[src/rtl/core_pkg.sv]
// Shared definitions for the memory stage: access-size encodings, FSM states
// and the legality rule for loads/stores.
package core_pkg;

    localparam int XLEN = 32;

    localparam logic [2:0] F3_LB  = 3'b000;
    localparam logic [2:0] F3_LH  = 3'b001;
    localparam logic [2:0] F3_LW  = 3'b010;
    localparam logic [2:0] F3_LBU = 3'b100;
    localparam logic [2:0] F3_LHU = 3'b101;
    localparam logic [2:0] F3_SB  = 3'b000;
    localparam logic [2:0] F3_SH  = 3'b001;
    localparam logic [2:0] F3_SW  = 3'b010;

    typedef enum logic [1:0] {
        IDLE = 2'd0,
        REQ  = 2'd1,
        WAIT = 2'd2
    } mem_state_t;

    // An instruction flagged as both load and store is never legal.
    function automatic logic access_legal(input logic       is_load,
                                          input logic       is_store,
                                          input logic [2:0] f3,
                                          input logic [1:0] a);
        logic ok;
        ok = 1'b0;
        if (is_load && is_store) begin
            ok = 1'b0;
        end else if (is_load) begin
            case (f3)
                F3_LB, F3_LBU: ok = 1'b1;
                F3_LH, F3_LHU: ok = ~a[0];
                F3_LW:         ok = (a == 2'b00);
                default:       ok = 1'b0;
            endcase
        end else begin
            case (f3)
                F3_SB:   ok = 1'b1;
                F3_SH:   ok = ~a[0];
                F3_SW:   ok = (a == 2'b00);
                default: ok = 1'b0;
            endcase
        end
        return ok;
    endfunction

endpackage

[src/rtl/mem_load_align.sv]
// Picks the addressed byte/half out of a read word and sign- or zero-extends it.
module mem_load_align (
    input  logic [31:0] rdata,
    input  logic [1:0]  addr,
    input  logic [2:0]  funct3,
    output logic [31:0] data
);
    import core_pkg::*;

    logic [31:0] shifted;

    always_comb begin
        shifted = rdata >> {addr, 3'b000};
        case (funct3)
            F3_LB:   data = {{24{shifted[7]}}, shifted[7:0]};
            F3_LH:   data = {{16{shifted[15]}}, shifted[15:0]};
            F3_LBU:  data = {24'd0, shifted[7:0]};
            F3_LHU:  data = {16'd0, shifted[15:0]};
            default: data = rdata;
        endcase
    end

endmodule

[src/rtl/stage_memory.sv]
// Memory pipeline stage: ALU passthrough, RV32I loads/stores over a
// valid/ready data port, registered results to writeback.
module stage_memory #(
    parameter int XLEN      = 32,
    parameter int RF_ADDR_W = 5
) (
    input  logic                 clk,
    input  logic                 rst_n,
    input  logic                 execute_valid,
    input  logic [RF_ADDR_W-1:0] execute_rd,
    input  logic [XLEN-1:0]      execute_alu_result,
    input  logic [XLEN-1:0]      execute_store_data,
    input  logic                 execute_wr_enable,
    input  logic                 execute_mem_to_reg,
    input  logic                 execute_mem_write,
    input  logic [2:0]           execute_funct3,
    output logic                 mem_stall,
    output logic                 dmem_req_valid,
    input  logic                 dmem_req_ready,
    output logic [XLEN-1:0]      dmem_req_addr,
    output logic                 dmem_req_we,
    output logic [XLEN-1:0]      dmem_req_wdata,
    output logic [3:0]           dmem_req_be,
    input  logic                 dmem_rsp_valid,
    input  logic [XLEN-1:0]      dmem_rsp_rdata,
    output logic                 memory_valid,
    output logic [RF_ADDR_W-1:0] memory_rd,
    output logic                 memory_wr_enable,
    output logic [XLEN-1:0]      memory_result,
    output logic                 memory_fault
);
    import core_pkg::*;

    mem_state_t           state_q, state_d;
    logic [XLEN-1:0]      addr_q, addr_d;
    logic [XLEN-1:0]      sdata_q, sdata_d;
    logic [2:0]           f3_q, f3_d;
    logic [RF_ADDR_W-1:0] rd_q, rd_d;
    logic                 wr_q, wr_d;
    logic                 store_q, store_d;

    logic                 valid_q, valid_d;
    logic                 fault_q, fault_d;
    logic [RF_ADDR_W-1:0] out_rd_q, out_rd_d;
    logic                 out_wr_q, out_wr_d;
    logic [XLEN-1:0]      result_q, result_d;

    logic [XLEN-1:0]      load_data;
    logic                 in_req;

    mem_load_align u_align (
        .rdata  (dmem_rsp_rdata),
        .addr   (addr_q[1:0]),
        .funct3 (f3_q),
        .data   (load_data)
    );

    always_comb begin
        state_d  = state_q;
        addr_d   = addr_q;
        sdata_d  = sdata_q;
        f3_d     = f3_q;
        rd_d     = rd_q;
        wr_d     = wr_q;
        store_d  = store_q;
        valid_d  = 1'b0;
        fault_d  = 1'b0;
        out_rd_d = out_rd_q;
        out_wr_d = out_wr_q;
        result_d = result_q;
        case (state_q)
            IDLE: begin
                if (execute_valid) begin
                    out_rd_d = execute_rd;
                    result_d = execute_alu_result;
                    if (!execute_mem_to_reg && !execute_mem_write) begin
                        valid_d  = 1'b1;
                        out_wr_d = execute_wr_enable;
                    end else if (access_legal(execute_mem_to_reg, execute_mem_write,
                                              execute_funct3, execute_alu_result[1:0])) begin
                        addr_d  = execute_alu_result;
                        sdata_d = execute_store_data;
                        f3_d    = execute_funct3;
                        rd_d    = execute_rd;
                        wr_d    = execute_wr_enable;
                        store_d = execute_mem_write;
                        state_d = REQ;
                    end else begin
                        valid_d  = 1'b1;
                        fault_d  = 1'b1;
                        out_wr_d = 1'b0;
                    end
                end
            end
            REQ: begin
                if (dmem_req_ready) begin
                    if (store_q) begin
                        valid_d  = 1'b1;
                        out_wr_d = 1'b0;
                        out_rd_d = rd_q;
                        result_d = addr_q;
                        state_d  = IDLE;
                    end else begin
                        state_d = WAIT;
                    end
                end
            end
            WAIT: begin
                if (dmem_rsp_valid) begin
                    valid_d  = 1'b1;
                    out_wr_d = wr_q;
                    out_rd_d = rd_q;
                    result_d = load_data;
                    state_d  = IDLE;
                end
            end
            default: state_d = IDLE;
        endcase
    end

    always_ff @(posedge clk or negedge rst_n) begin
        if (!rst_n) begin
            state_q  <= IDLE;
            addr_q   <= '0;
            sdata_q  <= '0;
            f3_q     <= '0;
            rd_q     <= '0;
            wr_q     <= 1'b0;
            store_q  <= 1'b0;
            valid_q  <= 1'b0;
            fault_q  <= 1'b0;
            out_rd_q <= '0;
            out_wr_q <= 1'b0;
            result_q <= '0;
        end else begin
            state_q  <= state_d;
            addr_q   <= addr_d;
            sdata_q  <= sdata_d;
            f3_q     <= f3_d;
            rd_q     <= rd_d;
            wr_q     <= wr_d;
            store_q  <= store_d;
            valid_q  <= valid_d;
            fault_q  <= fault_d;
            out_rd_q <= out_rd_d;
            out_wr_q <= out_wr_d;
            result_q <= result_d;
        end
    end

    // Request fields come only from latched state, so they hold under back-pressure.
    always_comb begin
        in_req         = (state_q == REQ);
        dmem_req_be    = 4'b0000;
        dmem_req_wdata = '0;
        if (in_req) begin
            if (store_q) begin
                case (f3_q)
                    F3_SB: begin
                        dmem_req_be    = 4'b0001 << addr_q[1:0];
                        dmem_req_wdata = {4{sdata_q[7:0]}};
                    end
                    F3_SH: begin
                        dmem_req_be    = 4'b0011 << {addr_q[1], 1'b0};
                        dmem_req_wdata = {2{sdata_q[15:0]}};
                    end
                    default: begin
                        dmem_req_be    = 4'b1111;
                        dmem_req_wdata = sdata_q;
                    end
                endcase
            end else begin
                dmem_req_be = 4'b1111;
            end
        end
    end

    assign mem_stall        = (state_q != IDLE);
    assign dmem_req_valid   = in_req;
    assign dmem_req_we      = in_req & store_q;
    assign dmem_req_addr    = {addr_q[XLEN-1:2], 2'b00};
    assign memory_valid     = valid_q;
    assign memory_fault     = fault_q;
    assign memory_rd        = out_rd_q;
    assign memory_wr_enable = out_wr_q;
    assign memory_result    = result_q;

endmodule
[config.mk]
export PLATFORM = ihp-sg13g2
export DESIGN_NAME = stage_memory
export DESIGN_NICKNAME = d
export VERILOG_FILES = /design/src/rtl/core_pkg.sv /design/src/rtl/mem_load_align.sv /design/src/rtl/stage_memory.sv
export SDC_FILE = /design/constraint.sdc
export NUM_CORES = 1
export LEC_CHECK = 0
export ABC_AREA = 1
export ABC_CLOCK_PERIOD_IN_PS = 2100
export BUFFER_PORTS_ARGS = -buffer_cell sg13g2_buf_4
export CAP_MARGIN = 15
export CORE_MARGIN = 24
export CORE_UTILIZATION = 30
export DETAILED_ROUTE_END_ITERATION = 8
export PLACE_DENSITY_LB_ADDON = 0.1
export SLEW_MARGIN = 10
export SYNTH_ARGS = -nofsm -noshare
export SYNTH_HDL_FRONTEND = slang
export SYNTH_SLANG_ARGS = --single-unit
[constraint.sdc]
create_clock -name clk -period 2.1 [get_ports clk]
set_clock_uncertainty 0.15 [all_clocks]
set_input_delay 0.21 -clock clk [delete_from_list [all_inputs] [get_ports clk]]
set_output_delay 0.21 -clock clk [all_outputs]
set_load 0.02 [all_outputs]
==> results of run 1 <==
[cell type report]
cell class | instances | share of cell area
inverter | 66 | 0.0218
tie | 2 | 0.000798
sequential | 116 | 0.312
timing repair buffer | 407 | 0.302
clock inverter | 12 | 0.00359
multi-input combinational | 511 | 0.277
clock buffer | 49 | 0.0827
[per-stage QoR]
step / hold slack [ns] / util / cells
finish: 0.0285 / 0.465 / 1163
CTS: 0.00170 / 0.462 / 1156
global placement: 0.129 / 0.384 / 1004
floorplan: 0.119 / - / 776
detailed placement: 0.134 / 0.384 / 1004
global route: 0.0223 / 0.465 / 1163
[where the power goes]
part           total (mW)  switching (mW)  internal (mW)
combinational        2.58            1.34           1.25
sequential           4.18           0.306           3.87
clock                3.18           0.907           2.27
total                9.94            2.55           7.39
[worst register-to-register path: stages, from the launching register on]
cell	delay [ns]
dfrbpq_1	0.22
nor2b_1	0.14
buf_1	0.17
buf_1	0.24
buf_1	0.26
buf_1	0.22
nand2_1	0.13
a21oi_2	0.07
[repair_timing]
action	4_1_cts	5_1_grt
endpoints found under the setup margin	24	10
setup buffers	0	1
hold endpoints to repair	113	6
hold buffers	91	6
gates resized for setup	1	1
pin swaps	0	1
[registers in the layout, summed over array words and instances, names as in the netlist]
signal,flops
memory_valid,1
wr_q,1
store_q,1
state_q,2
memory_wr_enable,1
memory_rd,5
memory_fault,1
memory_result,32
f3_q,3
addr_q,32
rd_q,5
sdata_q,32
[cell usage in the layout (no fill, tap or decap), drive strengths merged]
cell type | netlist | final
a21oi | 79 | 79
a22oi | 57 | 57
nand2b | 2 | 2
buf | 81 | 359
nor2 | 79 | 79
nand2 | 134 | 134
nor2b | 37 | 37
a221oi | 1 | 1
dlygate4sd3 | 0 | 97
mux2 | 56 | 56
nor3 | 1 | 1
dfrbpq | 116 | 116
a21o | 1 | 1
o21ai | 30 | 30
inv | 66 | 78
nand3 | 33 | 33
and2 | 1 | 1
tielo | 1 | 2
[per-layer routing]
layer   share of wire  routed length [µm]  vias to the layer above
Metal5              0                   0                        -
Metal4         0.0090                 319                        0
Metal3           0.47               16500                       46
Metal2           0.52               18400                     2840
Metal1              -                   -                     3393
[worst paths after layout]
path | endpoint | startpoint | slack (ns)
max | dmem_req_wdata[8] | state_q[0] | 0.20
min | memory_fault | execute_mem_to_reg | 0.03
max reg2reg | memory_result[19] | state_q[1] | 0.39
min reg2reg | rd_q[1] | rd_q[1] | 0.14
max in group asynchronous | addr_q[9] | rst_n | 0.94
min in group asynchronous | memory_result[30] | rst_n | 0.30
[kinds of logic (layout without fill, tap and decap cells)]
kind of cell | after synthesis | count (layout) | synth area share
AND/OR/NAND/NOR | 287 | 287 | 0.193
AO/OA/AOI/OAI | 168 | 168 | 0.144
buffers and inverters | 147 | 534 | 0.0995
flip-flops | 116 | 116 | 0.477
multiplexers | 56 | 56 | 0.0854
other | 1 | 2 | 0.000610
==> key figures, run 1 <==
Outcome
  • Outcome: finished, violations left
  • Failing checks: max-fanout violations

Global route
  • Vias in the first global route: about 7,100
  • Metal2 Use GR: 0.182
  • Gr usage total: 0.0767
  • Global route overflow: 0
  • Gr busiest metal: Metal2
  • Largest net degree at the start of global routing: 17
  • Metal3 usage: 0.130
  • First-pass GRT wire length: between 50,000 and 60,000 µm
  • Initial antenna violation count: 0
  • Global-route Metal4 utilization: 0

Placement
  • I/O Buffers: 220
  • DP Area: between 15,000 and 20,000 µm²
  • Global placer's final weighted congestion: 0.567
  • Pre-CTS setup slack: ~0.24 ns
  • Detailed placement HPWL: ~29,000 µm

Timing
  • Unrepaired setup endpoints after global routing: false
  • Finish-stage setup viols: 0
  • Tcrit/Tclk final: 0.906
  • Max-fanout violation count: 1
  • Setup TNS Final: 0 ns
  • Worst relative slew slack: 0.870
  • Fin. max-slew vios: 0
  • Worst slew pin tran: 0.325 ns
  • FMAX: approximately 530 MHz
  • Min Clock Period, post-route: ~1.9 ns
  • Final hold vios: 0
  • Setup ws final: slightly below 0.2 ns

Setup path
  • WP data arrival: ~1.5 ns
  • Crit-path max cell delay: approximately 0.21 ns
  • CP Depth: 9
  • Critical path endpoint category: output port
  • Cell family with most CP delay: buffers and inverters
  • Slowest-stage cell, CP: dfrbpq_1
  • CP Launch Type: register
  • CP required: ~1.7 ns
  • CP Buf/Inv Count: 6
  • Crit-path max FO: 8
  • Worst Reg-to-Reg Cells: 7
  • Critical path type: register to output port
  • Crit-path cells: inv_1 -> nor2_2 -> inv_2 -> nor2_2 -> inv_1 -> buf_1 -> buf_1 -> a21oi_1 -> buf_4

Worst hold path
  • Hold Crit Class: primary input to register
  • Hold depth: 4

Clock network
  • CTS H-tree lvls: 5
  • Max Root-Sink Buffers: 3
  • Worst-Skew Late Latency: around 0.36 ns
  • CTS tree: built
  • CTS root buf: buf_8
  • Reg clk slew, reported paths: 0.02 ns
  • TritonCTS Buffers: about 50
  • CTS sink cnt: between 100 and 150

Drt
  • Antenna-violating nets left: 0
  • Vias post-DR: 6,279
  • Post-DR vias/cell: approximately 5.4
  • Residual DRC: 0
  • WL/cell: between 30 and 40 µm
  • WL final: 35,300 µm
  • DRT Pass-1 Iters: 4
  • Iter 0 DRT Violations: 243

Synth
  • Cell area after synthesis: between 10,000 and 15,000 µm²
  • Gate Count Post-Synth: between 700 and 800
  • Syn Area/Cell: about 15 µm²
  • Synth warnings: 1
  • Synth top area share: 0.477
  • Commonest cells post-synth: 118 x nand2_1, 116 x dfrbpq_1, 72 x nor2_1, 65 x a21oi_1, 60 x inv_1
  • Top-count cell post-synth: nand2_1
  • Area leader, netlist: dfrbpq_1
  • Seq/Total Area, Yosys: 0.477
  • Synthesized flop and latch total: about 120
  • Post-synth top flop: dfrbpq_1
  • Area contributors post-synth: dfrbpq_1 48%, mux2_1 8.5%, nand2_1 7.2%
  • Library cells used by synthesis: 26

Floorplanning
  • Initial core utilization: 0.304
  • Tap cells: 0
  • Io pins: 223
  • Row count: 52
  • Die Width: approximately 250 µm
  • Core ar.: approximately 39,000 µm²
  • Die area: approximately 60,000 µm²
  • Die height: 247 µm

Cells and area
  • Layout area overhead: 52.9%
  • Design area: between 15,000 and 20,000 µm²
  • Layout cell share with drive strength beyond 1: 0.282
  • Antenna diodes: 0
  • Reg area: between 5000 and 6000 µm²
  • Final net count: between 1,000 and 1,500
  • Fillers: between 2,000 and 2,500
  • Footprint of the multi-input gates: between 5000 and 6000 µm²

Power
  • Maximum VDD drop: approximately 18,000 µV
  • Leak: 1460 nW
  • Pwr dens: around 550 nW/µm²
  • Pwr Total: between 9 and 10 mW

Job
  • Max_cap viols: 0
(Power assumes the default switching activity.)
==> inputs of run 2 (changes only) <==
CORE_ASPECT_RATIO = 0.8   (was default)
MAX_ROUTING_LAYER = Metal4   (was default)
==> run 2 against run 1 <==
  * The run still ends with max-fanout violations unresolved
  * Register-to-register slack improved by 0.13 ns
  * Maximum frequency fell by 0.32%
  * Design area down 0.52%
  * Clock power about the same
  * Setup slack got worse by 0.0061 ns
  * Utilization is 0.37 points higher
  * Via count up 2.2%
  * Sequential share of layout area increased by 0.16 points
  * Total power is 0.50% higher
  * Non-clock buffer count unchanged
  * Hold slack lost 0.014 ns
  * Wire length increased by 2.0%
  * Critical path type unchanged
  * Highest routed layer unchanged
==> key figures, run 2 (synthesis gave the netlist of run 1 again) <==
Outcome
  • Outcome: finished, violations left
  • Failing checks: max-fanout violations

Global route
  • Vias in the first global route: 7,188
  • Largest net degree at the start of global routing: 17
  • First-pass GRT wire length: between 50,000 and 60,000 µm
  • Initial antenna violation count: 0
  • Gr usage total: 0.108
  • Global route overflow: 0

Floorplanning
  • Row count: 46
  • Tap cells: 0
  • Die Width: 271 µm
  • Io pins: 223
  • Initial core utilization: 0.308
  • Core ar.: slightly below 40,000 µm²
  • Die area: 61,200 µm²
  • Die height: around 230 µm

Drt
  • Residual DRC: 0
  • DRT Pass-1 Iters: 4
  • Vias post-DR: about 6,400
  • Antenna-violating nets left: 0
  • WL final: ~36,000 µm
  • WL/cell: ~31 µm
  • Iter 0 DRT Violations: approximately 220
  • Post-DR vias/cell: roughly 5.5

Placement
  • Global placer's final weighted congestion: around 0.70
  • Cells after DPL: about 1,000
  • Detailed placement HPWL: slightly below 30,000 µm
  • Pre-CTS setup slack: between 0.4 and 0.5 ns
  • I/O Buffers: 220

Setup path
  • Critical path type: register to output port
  • R2R Setup Slk: between 0.5 and 0.6 ns
  • CP required: 1.74 ns
  • Critical path endpoint category: output port
  • CP Launch Type: register
  • Crit-path max FO: 8
  • WP data arrival: roughly 1.6 ns

Clock network
  • Worst-Skew Late Latency: 0.37 ns
  • CTS H-tree lvls: 5
  • CTS tree: built
  • Reg clk slew, reported paths: ~0.020 ns
  • Max Root-Sink Buffers: 3
  • CTS root buf: buf_8
  • TritonCTS Buffers: 49
  • CTS sink cnt: ~120

Timing
  • Fin. max-slew vios: 0
  • Max-fanout violation count: 1
  • FMAX: about 520 MHz
  • Setup TNS Final: 0 ns
  • Tcrit/Tclk final: 0.909
  • Worst relative slew slack: 0.894
  • Final hold vios: 0
  • Worst slew pin tran: between 0.2 and 0.3 ns
  • Finish-stage setup viols: 0
  • Setup ws final: 0.192 ns
  • Unrepaired setup endpoints after global routing: false
  • Min Clock Period, post-route: 1.91 ns

Cells and area
  • Layout area overhead: 52.1%
  • Final net count: ~1,300
  • Layout cell share with drive strength beyond 1: 0.278
  • Most common cell after layout, fill and taps aside: buf_4
  • Post-route insts no fill: ~1,200
  • Most frequent cells in the layout: 223 x buf_4, 118 x nand2_1, 116 x dfrbpq_1, 91 x dlygate4sd3_1, 86 x buf_1
  • Antenna diodes: 0

Power
  • Switch share: 0.261
  • Pwr Total: between 9 and 10 mW
  • Maximum VDD drop: between 9000 and 10,000 µV
  • Leak: around 1400 nW
  • Seq pwr share: 0.419
  • Logic pwr share: 0.260
  • Pwr dens: approximately 550 nW/µm²
  • Internal power: roughly 7.4 mW
  • Net Switching: ~2.6 mW
  • Clock network fraction of total power: 0.321

Job
  • Max_cap viols: 0

Worst hold path
  • Hold Crit Class: primary input to register
==> run 2: cell types whose count changed in the layout (fill, tap and decap cells not counted), sizes merged <==
| cell | previous run | this run |
|---|---|---|
| buf | 359 | 365 |
| dlygate4sd3 | 97 | 91 |
==> run 2: worst paths after layout <==
kind | startpoint | end | cells past startpoint
setup / recovery | f3_q[1] | dmem_req_wdata[29] | 7
hold / removal | dmem_rsp_rdata[22] | memory_result[22] | 5
setup reg to reg | state_q[0] | memory_result[19] | 8
hold reg to reg | rd_q[4] | rd_q[4] | 2
max in group asynchronous | rst_n | sdata_q[25] | 4
min in group asynchronous | rst_n | addr_q[4] | 2
==> run 2: metrics by stage <==
| stage | area [µm²] | hold slack [ns] | util |
|---|---|---|---|
| floorplan | 11900 | 0.119 | - |
| global placement | 15000 | 0.132 | 0.389 |
| detailed placement | 15000 | 0.135 | 0.389 |
| CTS | 18100 | 0.00434 | 0.468 |
| global route | 18100 | 0.00501 | 0.468 |
| finish | 18100 | 0.0141 | 0.468 |
==> run 2: layer usage <==
| metal | up-vias | global-route usage | wire length, µm |
|---|---|---|---|
| Metal3 | 51 | 0.139 | 17700 |
| Metal2 | 2961 | 0.175 | 18100 |
| Metal1 | 3402 | - | - |
| Metal5 | - | - | 0 |
| Metal4 | 0 | 0 | 262 |
==> run 2: cell type report <==
type,count,area [µm²]
multi-input combinational,511,5030
sequential,116,5680
fill,2296,20500
timing repair buffer,407,5410
tie,2,14.5
inverter,66,397
clock inverter,12,65.3
clock buffer,49,1500
==> run 2: power groups by stage <==
stage | combinational, mW | sequential (mW) | clock [mW]
after floorplan | 1.40 | 4.21 | 0
after global placement | 2.51 | 4.21 | 0
after detailed placement | 2.52 | 4.20 | 0
after CTS | 2.64 | 4.19 | 3.23
after global routing | 2.86 | 4.25 | 3.36
final | 2.60 | 4.18 | 3.21
==> run 2: critical path, stage by stage, from the launching register on <==
cell      delay [ns]
dfrbpq_1        0.29
nor2_2          0.11
inv_2           0.06
buf_1           0.21
buf_2           0.20
a22oi_1         0.10
a21oi_1         0.09
buf_4           0.12
==> run 2: timing repair <==
item / CTS / global route
hold buffers: 90 / 1
hold endpoints to repair: 105 / 1
gates resized for setup: 0 / 5
setup endpoints to repair: 0 / 17
setup buffers: 0 / 0
==> inputs of run 3 (changes only) <==
CELL_PAD_IN_SITES_DETAIL_PLACEMENT = 0   (was default)
CELL_PAD_IN_SITES_GLOBAL_PLACEMENT = 2   (was default)
CTS_BUF_LIST = sg13g2_buf_8 sg13g2_buf_16   (was default)
==> run 3 against run 2 <==
  * The flow still finishes with violations (max-fanout violations)
  * Clock power fell by 1%
  * Design area rose by 0.20%
  * First-iteration DRC count rose by 1.8%
  * Utilization rose by 0.094 points
  * Global-route usage rose by 0.24 points
  * Largest power group unchanged
==> key figures, run 3 (synthesis gave the netlist of run 1 again) <==
Outcome
  • Outcome: finished, violations left
  • Failing checks: max-fanout violations

Drt
  • DRT Metal2 WL: 19,700 µm
  • DR WL Metal3: around 17,000 µm
  • Vias post-DR: 6,388
  • Antenna-violating nets left: 0
  • Post-DR vias/cell: roughly 5.5
  • WL final: ~37,000 µm
  • Metal4 WL post-DR: between 150 and 200 µm
  • DRT Pass-1 Iters: 6
  • Residual DRC: 0
  • Iter 0 DRT Violations: approximately 230
  • WL/cell: 31.5 µm

Cells and area
  • Most frequent cells in the layout: 223 x buf_4, 118 x nand2_1, 116 x dfrbpq_1, 96 x buf_1, 87 x dlygate4sd3_1
  • Layout cell share with drive strength beyond 1: 0.279
  • Layout area overhead: 52.4%
  • Most common cell after layout, fill and taps aside: buf_4
  • Post-route insts no fill: between 1,000 and 1,500
  • Antenna diodes: 0
  • Final core utilization: 0.469
  • Final net count: 1,272

Floorplanning
  • Row count: 46
  • Initial core utilization: 0.308
  • Die area: approximately 61,000 µm²
  • Io pins: roughly 220
  • Tap cells: 0
  • Die height: between 200 and 250 µm
  • Core ar.: just under 40,000 µm²
  • Die Width: 271 µm

Setup path
  • CP required: about 1.7 ns
  • Crit-path max cell delay: around 0.34 ns
  • Critical path type: register to output port
  • Worst Reg-to-Reg Cells: 7
  • RR Startpoint: state_q[1]
  • FF-to-FF End: memory_result[10]
  • Critical path endpoint category: output port
  • R2R Setup Slk: 0.43 ns
  • WP data arrival: ~1.6 ns
  • Crit-path max FO: 8
  • CP Launch Type: register
  • Slowest-stage cell, CP: dfrbpq_1
  • Crit-path cells: nor2_2 -> inv_2 -> buf_1 -> buf_2 -> a22oi_1 -> a21oi_1 -> buf_4

Power
  • Pwr Total: roughly 10 mW
  • Maximum VDD drop: 6890 µV
  • Leak: about 1400 nW
  • Pwr dens: 550 nW/µm²

Clock network
  • CTS root buf: buf_8
  • Reg clk slew, reported paths: around 0.030 ns
  • CTS H-tree lvls: 5
  • Worst-Skew Late Latency: between 0.3 and 0.4 ns
  • TritonCTS Buffers: a little under 50
  • CTS sink cnt: roughly 120
  • CTS tree: built
  • Max Root-Sink Buffers: 3

Worst hold path
  • Hold Startpoint: dmem_rsp_rdata[31]
  • Hold depth: 5
  • Hold Crit Class: primary input to register
  • Min-Delay Endpoint: memory_result[31]

Timing
  • Finish-stage setup viols: 0
  • Fin. max-slew vios: 0
  • Final hold vios: 0
  • Worst slew pin tran: about 0.32 ns
  • FMAX: roughly 520 MHz
  • Unrepaired setup endpoints after global routing: false
  • Max-fanout violation count: 1
  • Tcrit/Tclk final: 0.921
  • Min Clock Period, post-route: 1.93 ns
  • Worst relative slew slack: 0.874
  • Setup TNS Final: 0 ns

Placement
  • Cells after DPL: between 1,000 and 1,500
  • I/O Buffers: 220
  • Global placer's final weighted congestion: 0.684
  • Detailed placement HPWL: 30,300 µm

Global route
  • Gr usage total: 0.110
  • Largest net degree at the start of global routing: 17
  • First-pass GRT wire length: about 55,000 µm
  • Initial antenna violation count: 0
  • Vias in the first global route: around 7,300
  • Global route overflow: 0

Job
  • Max_cap viols: 0
[run 3: cell count changes in the layout (fill, tap and decap cells not counted)]
cell / change
buf_1: +10
buf_8: +1
dlygate4sd3_1: -4
inv_1: -1
inv_2: +1
nor2_1: -1
nor2_2: +1
[run 3: through the flow]
step	hold WS [ns]	instance area, µm²	setup slack (ns)
floorplan	0.119	11900	0.756
global placement	0.130	15100	0.436
detailed placement	0.138	15100	0.350
CTS	0.00625	18100	0.0000935
global route	0.0292	18100	0.0262
finish	0.0227	18100	0.166
[run 3: repair_timing]
item,CTS,global route
resized for setup,1,4
hold buffers,87,0
hold endpoints to repair,101,0
endpoints found under the setup margin,10,20
setup buffers,0,0
[run 3: worst max-delay path by stage]
stage,start,endpoint,cells after the start
final,f3_q[1],dmem_req_wdata[27],7
after global routing,state_q[0],dmem_req_wdata[14],9
after CTS,state_q[0],dmem_req_wdata[12],9
after detailed placement,state_q[0],dmem_req_wdata[12],9
after global placement,state_q[0],dmem_req_wdata[30],9
after floorplan,state_q[0],dmem_req_wdata[10],8
[run 3: cell type report]
| class | count | area [µm²] |
|---|---|---|
| clock buffer | 49 | 1500 |
| clock inverter | 12 | 65.3 |
| fill | 2305 | 20500 |
| inverter | 66 | 399 |
| multi-input combinational | 511 | 5030 |
| sequential | 116 | 5680 |
| tie | 2 | 14.5 |
| timing repair buffer | 414 | 5440 |
[run 3: metal layers]
metal | part of all wire | GRT usage
Metal5 | 0 | -
Metal4 | 0.0052 | 0
Metal3 | 0.46 | 0.134
Metal2 | 0.54 | 0.190
[run 3: power breakdown]
part / internal, mW / switching, mW
clock network: 2.27 / 0.902
registers: 3.87 / 0.336
logic: 1.23 / 1.36
[run 3: critical path: cells and delay by family, from the launching register on]
kind	cells	cell delay [ns]
AO/OA/AOI/OAI	2	0.21
AND/OR/NAND/NOR	1	0.12
flip-flops	1	0.34
buffers and inverters	4	0.54
